--- config.mk ---
export PLATFORM = ihp-sg13g2
export DESIGN_NAME = apb_master
export DESIGN_NICKNAME = d
export VERILOG_FILES = /design/src/rtl/apb_master.sv
export SDC_FILE = /design/constraint.sdc
export NUM_CORES = 1
export LEC_CHECK = 0
export BUFFER_PORTS_ARGS = -buffer_cell sg13g2_buf_2
export CORE_UTILIZATION = 50
export CTS_CLUSTER_DIAMETER = 50
export DETAILED_ROUTE_END_ITERATION = 12
export HOLD_SLACK_MARGIN = 0.05
export PLACE_DENSITY = 0.89
export REMOVE_ABC_BUFFERS = 1
export SYNTH_ARGS = -nofsm -noshare
export SYNTH_HDL_FRONTEND = slang
export SYNTH_SLANG_ARGS = --single-unit
--- constraint.sdc ---
create_clock -name clk -period 2 [get_ports clk]
set_clock_uncertainty 0.05 [all_clocks]
set_input_delay 0.4 -clock clk [delete_from_list [all_inputs] [get_ports clk]]
set_output_delay 0.4 -clock clk [all_outputs]
set_load 0.02 [all_outputs]
--- src/rtl/apb_master.sv ---
// apb_master
//   Bridges the CPU data port onto the peripheral APB bus. One request at a
//   time is latched in IDLE, then driven through SETUP and ACCESS. The CPU
//   is stalled until the selected slave raises its PREADY.
//
// Ports
//   clk, rst              clock, synchronous active-high reset
//   transfer/write/addr/wdata   CPU request (sampled in IDLE only)
//   ready, rdata          CPU completion pulse and load data (combinational)
//   PADDR/PWDATA/PWRITE   latched request onto APB
//   PENABLE, PSEL0..4     APB phase and slave selects (RAM,GPO,GPI,GPIO,UART)
//   PRDATA0..4, PREADY0..4  per-slave read data and ready
//
// state  | meaning
// IDLE   | waiting for transfer; all selects low
// SETUP  | PSELx high, PENABLE low, one cycle
// ACCESS | PSELx and PENABLE high until selected PREADY (or unmapped)
module apb_master #(
  parameter int ADDR_W = 32,
  parameter int DATA_W = 32
) (
  input  logic              clk,
  input  logic              rst,
  input  logic              transfer,
  input  logic              write,
  input  logic [ADDR_W-1:0] addr,
  input  logic [DATA_W-1:0] wdata,
  output logic              ready,
  output logic [DATA_W-1:0] rdata,
  output logic [ADDR_W-1:0] PADDR,
  output logic [DATA_W-1:0] PWDATA,
  output logic              PWRITE,
  output logic              PENABLE,
  output logic              PSEL0,
  output logic              PSEL1,
  output logic              PSEL2,
  output logic              PSEL3,
  output logic              PSEL4,
  input  logic [DATA_W-1:0] PRDATA0,
  input  logic [DATA_W-1:0] PRDATA1,
  input  logic [DATA_W-1:0] PRDATA2,
  input  logic [DATA_W-1:0] PRDATA3,
  input  logic [DATA_W-1:0] PRDATA4,
  input  logic              PREADY0,
  input  logic              PREADY1,
  input  logic              PREADY2,
  input  logic              PREADY3,
  input  logic              PREADY4
);

  typedef enum logic [1:0] {IDLE, SETUP, ACCESS} state_t;

  state_t      state;
  logic [4:0]  pSel;
  logic [4:0]  pReadyVec;
  logic [19:0] addrPage;
  logic        accessDone;

  function automatic logic [4:0] decodePage(input logic [19:0] page);
    case (page)
      20'h10000: decodePage = 5'b00001;
      20'h10001: decodePage = 5'b00010;
      20'h10002: decodePage = 5'b00100;
      20'h10003: decodePage = 5'b01000;
      20'h10004: decodePage = 5'b10000;
      default:   decodePage = 5'b00000;
    endcase
  endfunction

  assign addrPage  = addr[31:12];
  assign pReadyVec = {PREADY4, PREADY3, PREADY2, PREADY1, PREADY0};

  // An unmapped address has no select, so ACCESS completes at once rather
  // than waiting on a PREADY nobody will drive.
  assign accessDone = (state == ACCESS) && ((pSel == 5'b0) || ((pSel & pReadyVec) != 5'b0));
  assign ready      = accessDone;

  assign {PSEL4, PSEL3, PSEL2, PSEL1, PSEL0} = pSel;

  always_comb begin
    rdata = '0;
    if (accessDone) begin
      if (pSel[0])      rdata = PRDATA0;
      else if (pSel[1]) rdata = PRDATA1;
      else if (pSel[2]) rdata = PRDATA2;
      else if (pSel[3]) rdata = PRDATA3;
      else if (pSel[4]) rdata = PRDATA4;
    end
  end

  // Selects are decoded from the incoming address when the request is
  // latched, so they come out of a flop together with PADDR.
  always_ff @(posedge clk) begin
    if (rst) begin
      state   <= IDLE;
      pSel    <= '0;
      PENABLE <= 1'b0;
      PADDR   <= '0;
      PWDATA  <= '0;
      PWRITE  <= 1'b0;
    end else begin
      case (state)
        IDLE: begin
          if (transfer) begin
            PADDR  <= addr;
            PWDATA <= wdata;
            PWRITE <= write;
            pSel   <= decodePage(addrPage);
            state  <= SETUP;
          end
        end
        SETUP: begin
          PENABLE <= 1'b1;
          state   <= ACCESS;
        end
        ACCESS: begin
          if (accessDone) begin
            pSel    <= '0;
            PENABLE <= 1'b0;
            state   <= IDLE;
          end
        end
        default: begin
          pSel    <= '0;
          PENABLE <= 1'b0;
          state   <= IDLE;
        end
      endcase
    end
  end

endmodule

==> results.yml, run 1 <==
synthesis:
  synth.yosys.warnings: 1
  yosysTopAreaCell: "sg13g2_dfrbpq_1"
  post_synth_instance_area_sq_um: 9050
  yosysTopAreaCellShare: 0.395
  ys_dominant_reg_cell: "sg13g2_dfrbpq_1"
  synth_cells: 647
  yosysUniqueCellTypes: 27
  synth.yosys.seq_area_share: 0.395
  synth-seq-cells: 73
  synthesis.area_per_instance_sq_um: 14.0
  synth.area.top_cells: "sg13g2_dfrbpq_1, sg13g2_a21oi_1, sg13g2_nand2_1, sg13g2_nor4_2, sg13g2_a221oi_1"
routing:
  vias: 6139
  metal4WireLength_microns: 1370
  routed_wire_length_per_instance_microns: 26.6
  route.detailed.vias_per_inst: 5.47
  number_of_design_rule_violations_left_after_detail_routing: 0
  wl_metal3_microns: 14800
  antenna_violating_nets_post_route: 0
  routed_wl_microns: 29800
  drt_first_iter_violations: 415
  drt_pre_antenna_iters: 5
  route.layer.metal2.wl_microns: 13600
cells_and_area:
  area_growth_pct: 46.3
  layout_common_cells: "sg13g2_buf_2, sg13g2_nand2_1, sg13g2_a21oi_1"
  post-route-util: 0.747
  nNetsFinal: 1351
  num_antenna_cells: 0
  final_common_cell: "sg13g2_buf_2"
  num-fill-cells: 818
  drive_gt1_frac: 0.375
sta:
  setup-violations-final: 1
  min_period_ns: 2.12
  slew_headroom: 0.898
  tightestPinTransition_ns: 0.255
  timing.final.crit_share: 1.06
  final_hold_viol_count: 0
  pins_over_their_fanout_limit: 1
  final.setup.worst_slack_ns: -0.122
  grt_setup_unrepaired: "yes"
  aggregate_negative_setup_slack_ns: -0.122
  max_freq_mhz: 471
  slew_violations: 0
global_routing:
  grt.busiest_layer: "Metal2"
  grt.total_usage: 0.132
  grt_util_metal2: 0.302
  grt_pass1_vias: 6010
  globalRoutemetal4Util: 0.00318
  grt_first_pass_wirelength_microns: 42200
  groute.layer.metal3.usage: 0.230
  grt_start_max_net_pins: 17
  antenna_found_initial: 0
  globalRouteOverflowTotal: 0
clock_tree:
  clkLatencyLatePin_ns: 0.33
  clkTransAtPathRegs_ns: 0.03
  ctsRootBufferMaster: "sg13g2_buf_4"
  postCtsHoldBufs: 0
  cts.htree.levels: 4
  clock_tree_from_tritoncts: "built"
  cts_made_buffers: 17
  clock_path_buffers: 2
  clock_sink_count: 73
floorplanning:
  core_sq_um: 17700
  initial_core_util: 0.511
  fp.dieArea_sq_um: 28700
  chipWidth_microns: 170
  tapcell.inserted: 0
  ios: 337
  die_height_microns: 170
  fp-row-count: 35
min_path:
  worstHoldPathType: "input pin to register"
outcome:
  outcome: "finished with violations"
  failed_checks: "max-fanout violations, negative setup slack"
pwr:
  powerDensity_nw_per_um2: 268
  worst_ir_drop_on_vdd_v: 0.00515
  leakage_nw: 371
critical_path:
  worst_path_most_repeated_cell: "sg13g2_buf_1"
  cp_data_required_time_ns: 2.14
  worst_setup_path_category: "register to register"
  crit_path_max_incr_delay_ns: 0.21
  crit_chain: "inv_1 -> nand3_1 -> buf_1 -> buf_1 -> buf_1 -> buf_1 -> buf_1 -> buf_1 -> buf_1 -> buf_1 -> buf_1 -> buf_1 -> buf_1 -> buf_1 -> buf_1 -> buf_1 -> buf_1 -> buf_1 -> buf_1 -> buf_1 -> nand4_1 -> a21oi_1"
  critical_path.max_fanout: 6
  worst_path_top_cell_family_by_delay: "buffers and inverters"
  worstSetupEndpointType: "register"
  timing.critical_path.buf_inv: 19
  slowest_stage: "sg13g2_dfrbpq_2"
  worstPathArrival_ns: 2.27
  worst_setup_path_start_kind: "register"
place:
  place_ws_ns: 0.153
  routabilityCongestion: 0.593
  hpwl_microns: 25300
  place.port_buffers: 336
job:
  max_cap_viol_count: 0
synth_stat cells, drive strengths merged, types with 4 or more instances:
cell type,number
a21oi,132
a221oi,33
buf,63
dfrbpq,73
inv,71
nand2,135
nand3,6
nand4,6
nor2b,34
nor3,4
nor4,34
o21ai,37
layout make-up:
cell class,count,area [sq um],area share
multi-input cells,439,4400,0.332
clock buffers,17,392,0.0296
repair buffers,443,3910,0.295
tie cells,73,530,0.0400
flip-flops and latches,73,3590,0.271
clock inverters,7,38.1,0.00288
inverters,71,386,0.0292
through the flow:
stage	instances	power (mW)	area (sq um)	hold slack [ns]
3_5_place_dp	1081	2.56	12600	0.238
4_1_cts	1105	3.56	13000	0.172
6_report	1123	3.55	13200	0.189
3_3_place_gp	1081	2.55	12600	0.236
5_1_grt	1123	3.68	13200	0.153
2_1_floorplan	656	2.27	8850	0.243
report_power, final:
group          internal [mW]  switching (mW)
logic                  0.207           0.242
registers               2.07          0.0271
clock network          0.612           0.387
state kept, by name, indices dropped and copies added (netlist names):
signal	cells
PADDR	32
PWDATA	32
pSel	5
state	2
PENABLE	1
PWRITE	1
what timing repair did:
item,in CTS,in global routing
gates cloned,0,0
pin swaps,0,3
setup buffers,0,18
setup endpoints to repair,27,31
resized for setup,10,30
hold endpoints to repair,0,0
worst register-to-register path, stage delays in order, from the launching register on:
cell and delay (ns):
sg13g2_dfrbpq_2 0.21, sg13g2_inv_1 0.07, sg13g2_nand3_1 0.09, sg13g2_buf_1 0.09, sg13g2_buf_1 0.07, sg13g2_buf_1 0.07
sg13g2_buf_1 0.07, sg13g2_buf_1 0.06, sg13g2_buf_1 0.06, sg13g2_buf_1 0.07, sg13g2_buf_1 0.08, sg13g2_buf_1 0.07
sg13g2_buf_1 0.07, sg13g2_buf_1 0.08, sg13g2_buf_1 0.07, sg13g2_buf_1 0.06, sg13g2_buf_1 0.07, sg13g2_buf_1 0.07
sg13g2_buf_1 0.06, sg13g2_buf_1 0.08, sg13g2_buf_1 0.08, sg13g2_nand4_1 0.16, sg13g2_a21oi_1 0.13
per-layer routing:
metal | vias to the layer above | share of wire
Metal5 | - | 0.00030
Metal4 | 2 | 0.046
Metal3 | 238 | 0.50
Metal2 | 2763 | 0.46
Metal1 | 3136 | -
cell families (layout without fill, tap and decap cells):
family	Yosys count	in the layout	share of synthesized area
other cells	1	73	0.000802
compound gates	203	203	0.224
simple gates	236	236	0.258
buf+inv	134	538	0.122
flops	73	73	0.395
worst paths after layout:
| check | depth (start not counted) | endpoint | start | slack [ns] |
|---|---|---|---|---|
| max | 22 | PENABLE | pSel[3] | -0.12 |
| min reg2reg | 2 | PADDR[18] | PADDR[18] | 0.25 |
| max reg2reg | 22 | PENABLE | pSel[3] | -0.12 |
| min | 3 | PWDATA[31] | wdata[31] | 0.19 |
Note: power is estimated with default switching activity, not from simulation.
==> run 2: changes to the inputs <==
--- a/config.mk
+++ b/config.mk
@@ -7,4 +7,5 @@
 export LEC_CHECK = 0
 export BUFFER_PORTS_ARGS = -buffer_cell sg13g2_buf_2
+export CORE_MARGIN = 18
 export CORE_UTILIZATION = 50
 export CTS_CLUSTER_DIAMETER = 50
==> constraint.sdc (replaced) <==
create_clock -name clk -period 2 [get_ports clk]
set_clock_uncertainty 0.05 [all_clocks]
set_input_delay 0.4 -clock clk [delete_from_list [all_inputs] [get_ports clk]]
set_output_delay 0.4 -clock clk [all_outputs]
set_load 0.005 [all_outputs]
==> run 2 against run 1 <==
  * First-iteration DRC count decreased by 13%
  * Fmax grew 13%
  * Cell count decreased by 1.2%
  * Worst setup slack gained 0.24 ns
  * Core utilization shrank 0.76 points
  * Largest cell class unchanged
  * Clock-buffer cell count is the same
  * Die area grew 1.2%
  * Register-to-register slack gained 0.84 ns
  * The run ends with max-fanout violations unresolved
  * Clock power about the same
==> results.yml, run 2 (synthesis gave the netlist of run 1 again) <==
cells_and_area:
  num-fill-cells: 827
  register_area_sq_um: 3580
  multi_input_gate_area_in_the_final_layout_sq_um: 4370
  nNetsFinal: 1337
  top_regs: "PADDR x32, PWDATA x32, pSel x5"
  drive_gt1_frac: 0.372
  num_antenna_cells: 0
  post-route-cell-area_sq_um: 13100
  final_common_cell: "sg13g2_buf_2"
  layout_common_cells: "sg13g2_buf_2, sg13g2_nand2_1, sg13g2_a21oi_1"
  area_growth_pct: 44.8
sta:
  slew_violations: 0
  grt_setup_unrepaired: "no"
  min_period_ns: 1.88
  slew_headroom: 0.881
  tightestPinTransition_ns: 0.297
  timing.final.crit_share: 0.941
  pins_over_their_fanout_limit: 1
  final_hold_viol_count: 0
  max_freq_mhz: 532
  setup-violations-final: 0
  final.setup.worst_slack_ns: 0.119
clock_tree:
  clkTransAtPathRegs_ns: 0.03
  clkLatencyLatePin_ns: 0.33
  clock_path_buffers: 2
  clock_tree_from_tritoncts: "built"
  cts_made_buffers: 17
  ctsRootBufferMaster: "sg13g2_buf_4"
  clock_sink_count: 73
  cts.htree.levels: 4
routing:
  metal4WireLength_microns: 1260
  vias: 5981
  number_of_design_rule_violations_left_after_detail_routing: 0
  route.layer.metal2.wl_microns: 13400
  wl_metal3_microns: 14500
  route.detailed.vias_per_inst: 5.39
  routed_wire_length_per_instance_microns: 26.4
  drt_first_iter_violations: 359
  routed_wl_microns: 29300
  drt_pre_antenna_iters: 7
  antenna_violating_nets_post_route: 0
place:
  place_ws_ns: 0.258
  place.port_buffers: 336
  hpwl_microns: 25400
  place_area_sq_um: 12600
  routabilityCongestion: 0.599
critical_path:
  cp_data_required_time_ns: 1.55
  worstSetupEndpointType: "primary output"
  worst_path_top_cell_family_by_delay: "buffers and inverters"
  crit_path_max_incr_delay_ns: 0.22
  r2r_start: "state[1]"
  crit_chain: "buf_2 -> buf_2 -> buf_2 -> a21oi_1 -> o21ai_1 -> a221oi_1 -> nor4_2 -> buf_2"
  timing.critical_path.buf_inv: 4
  slowest_stage: "sg13g2_dfrbpq_1"
  critical_path.max_fanout: 8
  crit_path_start: "pSel[3]"
  worst_setup_path_start_kind: "register"
  worst_setup_path_category: "register to primary output"
  worstPathArrival_ns: 1.43
  setup.reg_to_reg.worst_slack_ns: 0.72
  worst_path_most_repeated_cell: "sg13g2_buf_2"
floorplanning:
  core_sq_um: 17700
  ios: 337
  tapcell.inserted: 0
  initial_core_util: 0.511
  fp-row-count: 35
  chipWidth_microns: 171
  fp.dieArea_sq_um: 29100
  die_height_microns: 171
global_routing:
  grt_pass1_vias: 5864
  grt_first_pass_wirelength_microns: 42000
  globalRouteOverflowTotal: 0
  antenna_found_initial: 0
  grt.total_usage: 0.130
  grt_start_max_net_pins: 17
pwr:
  leakage_nw: 376
  worst_ir_drop_on_vdd_v: 0.0112
  powerDensity_nw_per_um2: 268
min_path:
  worstHoldPathType: "input pin to register"
  worstHoldStart: "addr[7]"
outcome:
  failed_checks: "max-fanout violations"
  outcome: "finished with violations"
job:
  max_cap_viol_count: 0
[run 2: cell types whose count changed in the layout (fill, tap and decap cells not counted)]
cell	delta
sg13g2_buf_2	-2
sg13g2_and3_2	+1
sg13g2_dfrbpq_2	-3
sg13g2_nand2b_2	+1
sg13g2_and3_1	-1
sg13g2_buf_1	-10
sg13g2_buf_8	+2
sg13g2_nor4_1	+3
sg13g2_nand2b_1	-1
sg13g2_dfrbpq_1	+3
sg13g2_nor4_2	-3
sg13g2_buf_4	-4
[run 2: area by class of cell]
cell class                 instances  share of cell area
multi-input combinational        439               0.334
sequential                        73               0.273
timing repair buffer             429               0.290
clock buffer                      17              0.0299
tie                               73              0.0404
inverter                          71              0.0295
clock inverter                     7             0.00291
[run 2: worst paths after layout]
path         cells past startpoint        end
max                              8  rdata[16]
min                              3   PADDR[7]
max reg2reg                      6  PADDR[11]
min reg2reg                      2  PADDR[18]
[run 2: layer usage]
metal,GRT usage,share of wire
Metal3,0.221,0.49
Metal2,0.301,0.46
Metal4,0.00503,0.043
Metal5,0.00209,0.0050
[run 2: per-stage QoR]
step           hold WS, ns  cells  utilization  setup TNS [ns]  total power [mW]
2_1_floorplan        0.229    656            -          -11.70              2.23
3_3_place_gp         0.234   1083        0.712               0              2.51
3_5_place_dp         0.239   1084        0.712               0              2.52
4_1_cts              0.175   1108        0.737               0              3.52
5_1_grt              0.156   1109        0.739               0              3.63
6_report             0.189   1109        0.739               0              3.51
[run 2: worst reg2reg max path: cells and delay by family, from the launching register on]
kind / cells / stage delay (ns)
buf+inv: 2 / 0.39
simple gates: 3 / 0.38
flops: 1 / 0.23
compound gates: 1 / 0.10
[run 2: repair_timing]
action | 4_1_cts | 5_1_grt
pin swaps | 0 | 3
gates resized for setup | 4 | 16
setup buffers | 0 | 1
hold buffers | 0 | 0
endpoints found under the setup margin | 18 | 29
[run 2: where the power goes]
part | total (mW) | internal [mW] | switching (mW)
clock | 1.00 | 0.612 | 0.387
sequential | 2.10 | 2.07 | 0.0269
combinational | 0.407 | 0.208 | 0.199
total | 3.51 | 2.89 | 0.614
